`config.mk`:
```
export PLATFORM = ihp-sg13g2
export DESIGN_NAME = mon_dispatch
export DESIGN_NICKNAME = d
export VERILOG_FILES = /design/src/rtl/mon_dispatch.sv
export SDC_FILE = /design/constraint.sdc
export NUM_CORES = 1
export LEC_CHECK = 0
export CAP_MARGIN = 20
export CORE_UTILIZATION = 55
export CTS_CLUSTER_DIAMETER = 30
export DETAILED_ROUTE_END_ITERATION = 8
export DONT_BUFFER_PORTS = 1
export GPL_TIMING_DRIVEN = 1
export PLACE_DENSITY_LB_ADDON = 0.1
export SLEW_MARGIN = 5
export SYNTH_ARGS = -nofsm -noshare
export SYNTH_HDL_FRONTEND = slang
export SYNTH_SLANG_ARGS = --single-unit
```
`constraint.sdc`:
```
create_clock -name clk -period 1.55 [get_ports clk]
set_input_delay 0.2325 -clock clk [delete_from_list [all_inputs] [get_ports clk]]
set_output_delay 0.2325 -clock clk [all_outputs]
set_load 0.03 [all_outputs]
```
`src/rtl/mon_dispatch.sv`:
```
// Round-robin dispatcher and in-order collector. It shares NUM_MON golden-model lanes across one DUT
// transaction stream and retires one compare event per transaction, in acceptance order.
module mon_dispatch #(
    parameter int WIDTH   = 32,
    parameter int NUM_MON = 2,
    parameter int TIMEOUT = 64
) (
    input  logic                       clk,
    input  logic                       reset,
    input  logic                       in_valid,
    output logic                       in_ready,
    input  logic [WIDTH-1:0]           in_a,
    input  logic [WIDTH-1:0]           in_b,
    input  logic [WIDTH-1:0]           in_dut_os,
    output logic [NUM_MON-1:0]         lane_valid,
    input  logic [NUM_MON-1:0]         lane_ready,
    output logic [NUM_MON*WIDTH-1:0]   lane_a,
    output logic [NUM_MON*WIDTH-1:0]   lane_b,
    input  logic [NUM_MON-1:0]         lane_res_valid,
    input  logic [NUM_MON*WIDTH-1:0]   lane_res,
    output logic                       o_event_valid,
    output logic                       o_event,
    output logic                       o_event_timeout,
    output logic [WIDTH-1:0]           o_event_exp,
    output logic [WIDTH-1:0]           o_event_got,
    output logic [WIDTH-1:0]           o_txn_count,
    output logic [WIDTH-1:0]           o_err_count,
    output logic                       o_idle
);

    localparam int PW = $clog2(NUM_MON);
    localparam int TW = $clog2(TIMEOUT + 1);

    typedef enum logic [1:0] {
        S_IDLE  = 2'd0,
        S_ISSUE = 2'd1,
        S_WAIT  = 2'd2,
        S_DONE  = 2'd3
    } slot_state_t;

    slot_state_t      st_r    [NUM_MON];
    logic [WIDTH-1:0] a_r     [NUM_MON];
    logic [WIDTH-1:0] b_r     [NUM_MON];
    logic [WIDTH-1:0] dut_r   [NUM_MON];
    logic [WIDTH-1:0] res_r   [NUM_MON];
    logic             to_r    [NUM_MON];
    logic [TW-1:0]    timer_r [NUM_MON];
    logic [PW-1:0]    disp_ptr_r;
    logic [PW-1:0]    ret_ptr_r;
    logic             accept_s;
    logic             retire_s;
    logic             mismatch_s;

    function automatic logic [PW-1:0] next_ptr(input logic [PW-1:0] p);
        return (p == PW'(NUM_MON - 1)) ? '0 : p + PW'(1);
    endfunction

    // in_ready looks only at registered slot state, so a slot freed this edge is reusable next cycle
    assign in_ready   = (st_r[disp_ptr_r] == S_IDLE);
    assign accept_s   = in_valid & in_ready;
    assign retire_s   = (st_r[ret_ptr_r] == S_DONE);
    assign mismatch_s = to_r[ret_ptr_r] | (res_r[ret_ptr_r] != dut_r[ret_ptr_r]);

    // Lane-facing decode of slot state and contents
    always_comb begin
        lane_valid = '0;
        lane_a     = '0;
        lane_b     = '0;
        o_idle     = 1'b1;
        for (int i = 0; i < NUM_MON; i++) begin
            lane_valid[i]              = (st_r[i] == S_ISSUE);
            lane_a[i*WIDTH +: WIDTH]   = a_r[i];
            lane_b[i*WIDTH +: WIDTH]   = b_r[i];
            if (st_r[i] != S_IDLE) begin
                o_idle = 1'b0;
            end else begin
                o_idle = o_idle;
            end
        end
    end

    // Per-slot state machines: capture, issue handshake, response/timeout, retire
    always_ff @(posedge clk or negedge reset) begin
        if (!reset) begin
            for (int i = 0; i < NUM_MON; i++) begin
                st_r[i]    <= S_IDLE;
                a_r[i]     <= '0;
                b_r[i]     <= '0;
                dut_r[i]   <= '0;
                res_r[i]   <= '0;
                to_r[i]    <= 1'b0;
                timer_r[i] <= '0;
            end
        end else begin
            for (int i = 0; i < NUM_MON; i++) begin
                case (st_r[i])
                    S_IDLE: begin
                        if (accept_s && (disp_ptr_r == PW'(i))) begin
                            a_r[i]   <= in_a;
                            b_r[i]   <= in_b;
                            dut_r[i] <= in_dut_os;
                            st_r[i]  <= S_ISSUE;
                        end
                    end
                    S_ISSUE: begin
                        if (lane_ready[i]) begin
                            st_r[i]    <= S_WAIT;
                            timer_r[i] <= '0;
                        end
                    end
                    S_WAIT: begin
                        if (lane_res_valid[i]) begin
                            res_r[i] <= lane_res[i*WIDTH +: WIDTH];
                            to_r[i]  <= 1'b0;
                            st_r[i]  <= S_DONE;
                        end else if (timer_r[i] == TW'(TIMEOUT - 1)) begin
                            res_r[i] <= '0;
                            to_r[i]  <= 1'b1;
                            st_r[i]  <= S_DONE;
                        end else begin
                            timer_r[i] <= timer_r[i] + TW'(1);
                        end
                    end
                    S_DONE: begin
                        if (retire_s && (ret_ptr_r == PW'(i))) begin
                            st_r[i] <= S_IDLE;
                        end
                    end
                    default: st_r[i] <= S_IDLE;
                endcase
            end
        end
    end

    // Dispatch and retire pointers
    always_ff @(posedge clk or negedge reset) begin
        if (!reset) begin
            disp_ptr_r <= '0;
            ret_ptr_r  <= '0;
        end else begin
            if (accept_s) begin
                disp_ptr_r <= next_ptr(disp_ptr_r);
            end
            if (retire_s) begin
                ret_ptr_r <= next_ptr(ret_ptr_r);
            end
        end
    end

    // Event outputs and counters; fields other than the strobe hold between events
    always_ff @(posedge clk or negedge reset) begin
        if (!reset) begin
            o_event_valid   <= 1'b0;
            o_event         <= 1'b0;
            o_event_timeout <= 1'b0;
            o_event_exp     <= '0;
            o_event_got     <= '0;
            o_txn_count     <= '0;
            o_err_count     <= '0;
        end else if (retire_s) begin
            o_event_valid   <= 1'b1;
            o_event         <= mismatch_s;
            o_event_timeout <= to_r[ret_ptr_r];
            o_event_exp     <= res_r[ret_ptr_r];
            o_event_got     <= dut_r[ret_ptr_r];
            o_txn_count     <= o_txn_count + WIDTH'(1);
            if (mismatch_s && (o_err_count != '1)) begin
                o_err_count <= o_err_count + WIDTH'(1);
            end
        end else begin
            o_event_valid <= 1'b0;
        end
    end

endmodule

```
==> results.ini, run 1 <==
[outcome]
status = finished with violations
violations = hold timing, fanout limit, setup timing

[yosys]
syn_area_um2 = 32100
yosysUniqueCellTypes = 34
synth.area.top_cells = dfrbpq_1 62%, mux2_1 11%, a21oi_1 4.1%, xnor2_1 2.9%, a22oi_1 2.4%
synth_area_leader_cell = dfrbpq_1
avgSynthCellArea_um2 = 21.3
seq_area_frac_synth_pct = 62.5
synth_comb_area_leader = multiplexers
synth-compound-area-share_pct = 7.56
syn_nets = 1673
synthFlopType = dfrbpq_1
synth-simple-area-share_pct = 10.1
yosysTopAreaCellShare_pct = 62.5
synth_mux_area_share_pct = 11.1
yosysWarningCount = 1
synthCells = 1506
ys_ff_latch = 409
synthXorXnorAreaFrac_pct = 4.80

[power_and_ir_drop]
clkPwrFrac_pct = 34.5
seq_power_share_pct = 48.1
ir_worst_vdd_uv = 17400
switching_share_pct = 26.8
p_per_area_nw_per_um2 = 1200
power_mw = 52.4
p_sw_mw = 14.0
pwr-share-comb_pct = 17.4
internal_power_mw = 38.4
cellLeakagePower_nw = 1340

[floorplan]
core_um2 = 57400
pin_count = 430
die_height_um = 276
die_area_um2 = 76400
start_util_pct = 55.9
taps = 0
die_width_um = 276
fp-row-count = 63

[cells_and_area]
drive_gt1_share_pct = 15.1
multiInputGateArea_um2 = 11000
area_growth_pct = 35.9
antenna_cells = 0
layout_common_cells = 396 x dfrbpq_1, 217 x buf_1, 197 x mux2_1
nFillCells = 2049
nets = 2156
final_common_cell = dfrbpq_1
ff_latch_area_um2 = 20100

[timing]
hold_viol_final = 2
drv_fanout = 1
tns_ns = -0.991
clock_skew_ns = 0.0105
max_freq_ghz = 0.616
post-route-period-util_pct = 105
min_period_ns = 1.62
setup_violations = 34
hold_ws_ns = -0.0257
setup_slack_ns = -0.0730
tightest_slew_ns = 0.714
rsz0062_at_grt = true
relSlewSlack_pct = 71.5
drv_slew = 0

[route]
ant_nets = 0
drt-initial-drc-count = 891
drc_errors = 0
avgRoutedWirePerCell_um = 36.1
firstDrtPassIters = 5
via_per_inst = 6.35
routed_wl_um = 75000
vias = 13200

[global_route]
grt_use_total_pct = 12.6
grt.overflow.total = 0
grt_pass1_wl_um = 111000
grt_pass1_vias = 13800
grt_max_degree = 410
antenna_found_initial = 0

[clocking]
numCtsBuffers = 125
cts_tree = done
cts.sinks = 409
insertion_delay_ns = 0.41
htreeDepth = 4
clock_path_buffers = 3
root_buffer = buf_8
path_clk_slew_ns = 0.02

[place]
io_buffers = 0
dp_hpwl_um = 52400
gp_congestion = 0.616

[critical_path]
crit_path_start_kind = flop
endpoint_kind = flop
path_buf_inv = 4
cp-startpoint = ret_ptr_r
cp.required_ns = 1.83
slowest_stage = dfrbpq_2
worst-endpoint-arrival_ns = 1.90
path_class = flop to flop
crit_family = simple AND/OR/NAND/NOR gates
r2r_start = ret_ptr_r
crit_fanout = 6
critPathMaxStageDelay_ns = 0.21
crit_chain = buf_1 -> nor4_1 -> buf_2 -> a22oi_1 -> nor4_2 -> nand4_1 -> buf_4 -> buf_8 -> nand3_1 -> or3_1 -> xnor2_1

[run]
drv_cap = 0

[worst_hold_path]
min_path_type = input port to async pin

[path summary, 6_finish.rpt]
check	endpoint	slack (ns)	depth (start not counted)
max in group asynchronous	dut_r[29]	1.06	0
worst min register to register	timer_r[13]	0.28	1
min in group clk	to_r[0]	0.03	2
worst max register to register	o_err_count[22]	-0.07	11
worst min-delay path	lane_a[60]	-0.03	0
worst max-delay path	o_err_count[22]	-0.07	11
[power groups by stage]
stage | Combinational (mW) | Clock (mW) | Sequential (mW)
floorplan | 5.58 | 0 | 24.4
global placement | 8.08 | 0 | 25.2
detailed placement | 8.31 | 0 | 25.2
CTS | 8.73 | 18.1 | 25.2
global route | 9.98 | 18.6 | 25.6
finish | 9.10 | 18.1 | 25.2
[state kept, by name, indices dropped and copies added, names as in the netlist, 2 cells and up]
register	cells
st_r	4
to_r	2
o_txn_count	32
timer_r	14
o_event_exp	32
o_err_count	32
dut_r	64
lane_b	64
res_r	64
lane_a	64
o_event_got	32
[synthesized netlist by cell type (4+ instances only)]
cell / count
nor2b_1: 33
and2_1: 79
nor2_1: 88
and3_1: 4
and4_1: 6
nand2_1: 35
or2_1: 6
nand2b_1: 8
a221oi_1: 8
nand3_1: 36
a22oi_1: 71
nor3_1: 10
nand4_1: 28
buf_1: 87
mux2_1: 197
xor2_1: 42
nor4_1: 16
a21oi_1: 146
o21ai_1: 19
dfrbpq_1: 409
xnor2_1: 64
inv_1: 94
[metal layers]
| layer | part of all wire (%) | GRT usage, % | wire [µm] |
|---|---|---|---|
| Metal3 | 47 | 20.9 | 35000 |
| Metal2 | 51 | 30.3 | 38600 |
| Metal4 | 1.9 | 0.164 | 1410 |
| Metal5 | 0.031 | 0 | 23 |
[final cells by class]
| type | count | share of cell area, % |
|---|---|---|
| Sequential cell | 409 | 46.0 |
| Multi-Input combinational cell | 911 | 25.2 |
| Clock buffer | 153 | 14.7 |
| Timing Repair Buffer | 448 | 11.8 |
| Inverter | 94 | 1.18 |
| Clock inverter | 60 | 1.01 |
[per-stage QoR]
stage               instances  setup WS [ns]  utilization [%]  area (µm²)  hold slack (ns)
floorplan                1506        -0.0754                -       32100            0.257
detailed placement       1673         -0.162             58.4       33500            0.268
finish                   2075        -0.0730             75.9       43600          -0.0257
global route             2075         -0.186             75.9       43600           0.0153
global placement         1673         -0.102             58.4       33500            0.266
CTS                      2058        -0.0702             75.3       43200          0.00886
[repair_timing]
item                                    4_1_cts  5_1_grt
pin swaps                                    13       32
hold buffers                                163        0
setup buffers                                10       20
hold endpoints to repair                    261        0
cloned                                        0        0
endpoints found under the setup margin       61      137
gates resized for setup                      19       47
[worst register-to-register path, stage delays in order, from the launching register on]
cell      delay [ns]
dfrbpq_2        0.21
buf_1           0.09
nor4_1          0.21
buf_2           0.13
a22oi_1         0.08
nor4_2          0.14
nand4_1         0.14
buf_4           0.13
buf_8           0.08
nand3_1         0.10
or3_1           0.12
xnor2_1         0.09
[cell families (layout without fill, tap and decap cells)]
logic type	Yosys count	in the layout
DFF	409	409
muxes	197	197
buffers and inverters	186	755
and+or+nand+nor	361	361
xor gates and xnor gates	106	106
AOI/OAI and AO/OA	247	247
Note: power is estimated with default switching activity, not from simulation.
==> inputs of run 2 (changes only) <==
REMOVE_ABC_BUFFERS = 1   (was default)
==> run 2 against run 1 <==
Net effect:
- the run still ends with hold timing, fanout limit, setup timing unresolved
- setup slack improved by 0.022 ns
- fmax increased by 1.4%
- design area increased by 1.0%
- cell count increased by 0.48%
- die area unchanged
- count of clock-buffer cells in the layout increased by 5
- clock power increased by 3%
- combinational power increased by 0.9%
- critical path type unchanged
- largest power group unchanged
==> results.ini, run 2 (synthesis results as in run 1) <==
[outcome]
status = finished with violations
violations = hold timing, fanout limit, setup timing

[cells_and_area]
drive_gt1_share_pct = 15.7
multiInputGateArea_um2 = 11000
nets = 2163
layout_common_cells = 395 x dfrbpq_1, 214 x buf_1, 196 x mux2_1
area_growth_pct = 37.3
nFillCells = 2050
antenna_cells = 0
final_common_cell = dfrbpq_1
ff_latch_area_um2 = 20100

[clocking]
root_buffer = buf_8
htreeDepth = 4
cts_tree = done
cts.sinks = 409
path_clk_slew_ns = 0.02
numCtsBuffers = 122
clock_path_buffers = 3
insertion_delay_ns = 0.41

[critical_path]
crit_chain = xnor2_1 -> nand4_1 -> buf_4 -> mux2_2 -> nor4_2 -> nand4_1 -> buf_4 -> and4_2 -> buf_8 -> nand4_1 -> xnor2_1
cp.required_ns = 1.83
slowest_stage = dfrbpq_2
endpoint_kind = flop
crit_path_start_kind = flop
crit_fanout = 5
critPathMaxStageDelay_ns = 0.20
worst-endpoint-arrival_ns = 1.88
crit_path_frequent_cell = nand4_1
path_class = flop to flop

[route]
drc_errors = 0
via_per_inst = 6.26
vias = 13100
routed_wl_um = 73500
drt-initial-drc-count = 755
ant_nets = 0
avgRoutedWirePerCell_um = 35.2
firstDrtPassIters = 4

[power_and_ir_drop]
switching_share_pct = 26.3
p_sw_mw = 14.0
ir_worst_vdd_uv = 16300
pwr-share-comb_pct = 17.3
cellLeakagePower_nw = 1310
p_per_area_nw_per_um2 = 1200
clkPwrFrac_pct = 35.1
internal_power_mw = 39.1
seq_power_share_pct = 47.6

[global_route]
grtUsagemetal4_pct = 0.0169
metal3_usage_pct = 19.7
grt_use_total_pct = 12.3
antenna_found_initial = 0
grtUsagemetal2_pct = 30.4
grt.overflow.total = 0
grt-busiest-layer = Metal2
grt_pass1_wl_um = 108000
grt_pass1_vias = 13700
grt_max_degree = 410

[timing]
max_freq_ghz = 0.624
post-route-period-util_pct = 103
min_period_ns = 1.60
drv_fanout = 1
relSlewSlack_pct = 67.7
drv_slew = 0
hold_viol_final = 11
tightest_slew_ns = 0.810
tns_ns = -0.711
hold_ws_ns = -0.0260
setup_slack_ns = -0.0514
setup_violations = 28
clock_skew_ns = 0.0118
rsz0062_at_grt = true

[floorplan]
die_height_um = 276
pin_count = 430
die_area_um2 = 76400
die_width_um = 276
taps = 0
fp-row-count = 63
start_util_pct = 55.9
core_um2 = 57400

[place]
io_buffers = 0
dp_slack_ns = -0.171
gp_congestion = 0.613
dp_hpwl_um = 51400

[worst_hold_path]
min_path_type = input port to async pin

[run]
drv_cap = 0

-- run 2: changes by cell type in the layout (fill, tap and decap cells not counted), sizes merged --
| cell | before | now |
|---|---|---|
| buf | 438 | 452 |
| dlygate4sd3 | 163 | 164 |
| inv | 154 | 149 |
-- run 2: power groups by stage --
stage	sequential (mW)	combinational, mW	clock, mW
floorplan	24.4	5.51	0
global placement	25.2	8.34	0
detailed placement	25.2	8.50	0
CTS	25.2	8.89	18.6
global route	25.6	10.1	19.2
finish	25.2	9.18	18.6
-- run 2: per-layer routing --
| layer | wire length [µm] | vias up |
|---|---|---|
| Metal5 | 0 | - |
| Metal2 | 39000 | 6230 |
| Metal3 | 33000 | 229 |
| Metal4 | 1480 | 0 |
| Metal1 | - | 6603 |
-- run 2: critical path, delay by kind of cell (launching register included) --
| kind | cells | cell delay, ns |
|---|---|---|
| xor+xnor | 2 | 0.20 |
| buf+inv | 3 | 0.33 |
| simple gates | 5 | 0.60 |
| flops | 1 | 0.20 |
| mux | 1 | 0.15 |
-- run 2: stage by stage --
step,std cells,instance area [µm²],total power [mW],utilization [%]
after floorplan,1414,31300,29.9,-
after global placement,1693,33800,33.5,59.0
after detailed placement,1694,33800,33.7,59.0
after CTS,2076,43700,52.7,76.1
after global routing,2085,44000,54.9,76.7
final,2085,44000,53.0,76.7
-- run 2: final cells by class --
cell class / instances / share of cell area [%]
clock buffers: 158 / 15.1
clock inverters: 55 / 0.936
inverters: 94 / 1.18
multi-input cells: 911 / 25.0
flip-flops and latches: 409 / 45.6
repair buffers: 458 / 12.3
-- run 2: worst paths after layout --
check,start,end,slack (ns),cells after the start
setup reg to reg,res_r[4],o_err_count[27],-0.05,11
min in group clk,lane_ready[1],timer_r[6],0.04,3
setup / recovery,res_r[4],o_err_count[27],-0.05,11
max in group asynchronous,reset,o_err_count[5],1.00,0
hold / removal,reset,lane_a[35],-0.03,0
hold reg to reg,timer_r[13],timer_r[13],0.27,1
-- run 2: repair_timing --
item	4_1_cts	5_1_grt
setup buffers	7	9
hold endpoints to repair	261	1
pin swaps	18	32
resized for setup	14	58
hold buffers	163	1
endpoints found under the setup margin	47	98
==> inputs of run 3 (changes only) <==
ABC_AREA = 1   (was default)
CAP_MARGIN = default   (was 20)
==> run 3 against run 2 <==
Net effect:
- the flow still finishes with violations (hold timing, fanout limit, setup timing)
- sequential share of layout area fell by 1.7 points
- area after synthesis rose by 2.1%
- first-iteration DRC count is 22% higher
- cell count increased by 23%
- critical path depth increased by 7
- hold slack worse by 0.024 ns
- sequential power is 43% lower
- flip-flop and latch count unchanged
- largest power group is now the clock network
- fmax fell by 28%
- largest cell class unchanged
- routed wire length grew 2.8%
- clock power hardly changed
- synthesized cell count grew 20%
- critical path type unchanged
==> results.ini, run 3 <==
[global_route]
antenna_found_initial = 0
grt_max_degree = 410
grt_use_total_pct = 12.4
grt_pass1_wl_um = 112000
grt.overflow.total = 0
grt_pass1_vias = 15200

[power_and_ir_drop]
ir_worst_vdd_uv = 15000
cellLeakagePower_nw = 1290
p_per_area_nw_per_um2 = 725
power_mw = 33.1

[clocking]
htreeDepth = 4
cts.sinks = 409
cts_tree = done
clock_path_buffers = 3
root_buffer = buf_8
path_clk_slew_ns = 0.02
insertion_delay_ns = 0.42
numCtsBuffers = 128

[yosys]
avgSynthCellArea_um2 = 18.1
yosysUniqueCellTypes = 32
synth.area.top_cells = dfrbpq_1 61%, o21ai_1 8.9%, nand2_1 7.1%, inv_1 3.8%, mux2_1 3.7%
yosysTopAreaCellShare_pct = 61.2
synthCells = 1804
yosysMostFrequentCell = dfrbpq_1
synth_area_leader_cell = dfrbpq_1
syn_area_um2 = 32700
seq_area_frac_synth_pct = 61.2
ys_ff_latch = 409
ys_top_cells_by_count = 409 x dfrbpq_1, 321 x o21ai_1, 319 x nand2_1, 226 x inv_1, 79 x nor2_1
yosysWarningCount = 1
synthFlopType = dfrbpq_1

[timing]
tns_ns = -22.02
setup_slack_ns = -0.684
setup_violations = 44
hold_ws_ns = -0.0500
tightest_slew_ns = 1.45
relSlewSlack_pct = 42.0
min_period_ns = 2.23
clock_skew_ns = 0.00872
post-route-period-util_pct = 144
max_freq_ghz = 0.448
rsz0062_at_grt = true
drv_slew = 0
drv_fanout = 1
hold_viol_final = 3

[route]
drt-initial-drc-count = 921
avgRoutedWirePerCell_um = 29.6
vias = 14800
ant_nets = 0
routed_wl_um = 75600
via_per_inst = 5.80
drc_errors = 0
firstDrtPassIters = 5

[cells_and_area]
nets = 2635
nFillCells = 2163
multiInputGateArea_um2 = 10500
final_common_cell = dfrbpq_1
antenna_cells = 0
ff_latch_area_um2 = 20000
layout_common_cells = 406 x dfrbpq_1, 372 x buf_1, 321 x o21ai_1
area_growth_pct = 39.5
drive_gt1_share_pct = 14.9

[critical_path]
crit_path_frequent_cell = nor3_2
crit_chain = nand2_2 -> nor2b_2 -> nand4_1 -> nor3_2 -> nand4_1 -> buf_2 -> nor3_2 -> nand4_1 -> buf_2 -> nor3_2 -> nand3_1 -> nor3_2 -> nand3_1 -> nand2_2 -> buf_8 -> buf_8 -> nand2_2 -> o21ai_1
slowest_stage = dfrbpq_2
cp.required_ns = 1.82
crit_family = simple AND/OR/NAND/NOR gates
crit_fanout = 7
critPathMaxStageDelay_ns = 0.19
worst-endpoint-arrival_ns = 2.50
path_buf_inv = 4
endpoint_kind = flop
path_class = flop to flop
crit_path_start_kind = flop

[place]
gp_congestion = 0.620
dp_hpwl_um = 51500
io_buffers = 0

[floorplan]
fp-row-count = 64
pin_count = 430
core_um2 = 58900
die_area_um2 = 77800
start_util_pct = 55.6
die_height_um = 279
die_width_um = 279
taps = 0

[outcome]
violations = hold timing, fanout limit, setup timing
status = finished with violations

[run]
drv_cap = 0

[worst_hold_path]
min_path_type = input port to async pin

==> run 3: cell count changes after synthesis, moves of 74 or more <==
cell,change
nand2_1,+284
inv_1,+132
o21ai_1,+302
mux2_1,-130
and2_1,-74
a21oi_1,-94
==> run 3: path summary, 6_finish.rpt <==
check                                    start         endpoint  slack, ns  depth (start not counted)
worst max-delay path            o_err_count[1]  o_err_count[19]      -0.68                         18
worst min-delay path                     reset       lane_b[26]      -0.05                          0
worst max register to register  o_err_count[1]  o_err_count[19]      -0.68                         18
worst min register to register     timer_r[13]      timer_r[13]       0.28                          2
max in group asynchronous                reset       lane_a[23]       0.57                          0
min in group clk                 lane_ready[1]          st_r[0]       0.04                          3
==> run 3: final cells by class <==
cell class                      instances  area share (%)
Clock buffer                          157            14.3
Multi-Input combinational cell       1076            22.9
Inverter                              228            2.82
Timing Repair Buffer                  625            15.1
Sequential cell                       409            43.9
Clock inverter                         61           0.989
==> run 3: where the power goes <==
group          switching (mW)  internal, mW
clock                    4.80          13.6
sequential             0.0148          14.3
combinational           0.144         0.260
==> run 3: logic make-up after synthesis <==
| kind of cell | after synthesis | share of synthesized area, % |
|---|---|---|
| simple gates | 560 | 13.7 |
| flops | 409 | 61.2 |
| compound gates | 377 | 10.5 |
| buf+inv | 319 | 7.64 |
| xor+xnor | 71 | 3.15 |
| mux | 68 | 3.77 |
==> run 3: metrics by stage <==
stage / instances / hold slack (ns) / setup slack, ns / util, % / cell area, µm²
floorplan: 1713 / 0.255 / -3.08 / - / 31500
global placement: 2106 / 0.266 / -0.582 / 59.0 / 34800
detailed placement: 2107 / 0.273 / -0.631 / 59.1 / 34800
CTS: 2569 / 0.00595 / -0.505 / 77.2 / 45400
global route: 2556 / 0.000957 / -0.878 / 77.6 / 45700
finish: 2556 / -0.0500 / -0.684 / 77.6 / 45700
==> run 3: layer usage <==
metal / wire length (µm) / GRT usage (%)
Metal3: 33100 / 19.5
Metal2: 40200 / 30.5
Metal5: 100 / 0
Metal4: 2190 / 0.721
==> run 3: worst reg2reg max path, delay by kind of cell (launching register included) <==
family          cells  stage delay (ns)
compound gates      1             0.07
buf+inv             4             0.42
flops               1             0.19
simple gates       13             1.41
==> run 3: what timing repair did <==
item	in CTS	in global routing
setup buffers	86	19
endpoints found under the setup margin	109	159
hold buffers	164	1
resized for setup	70	71
hold endpoints to repair	260	1
pin swaps	20	22
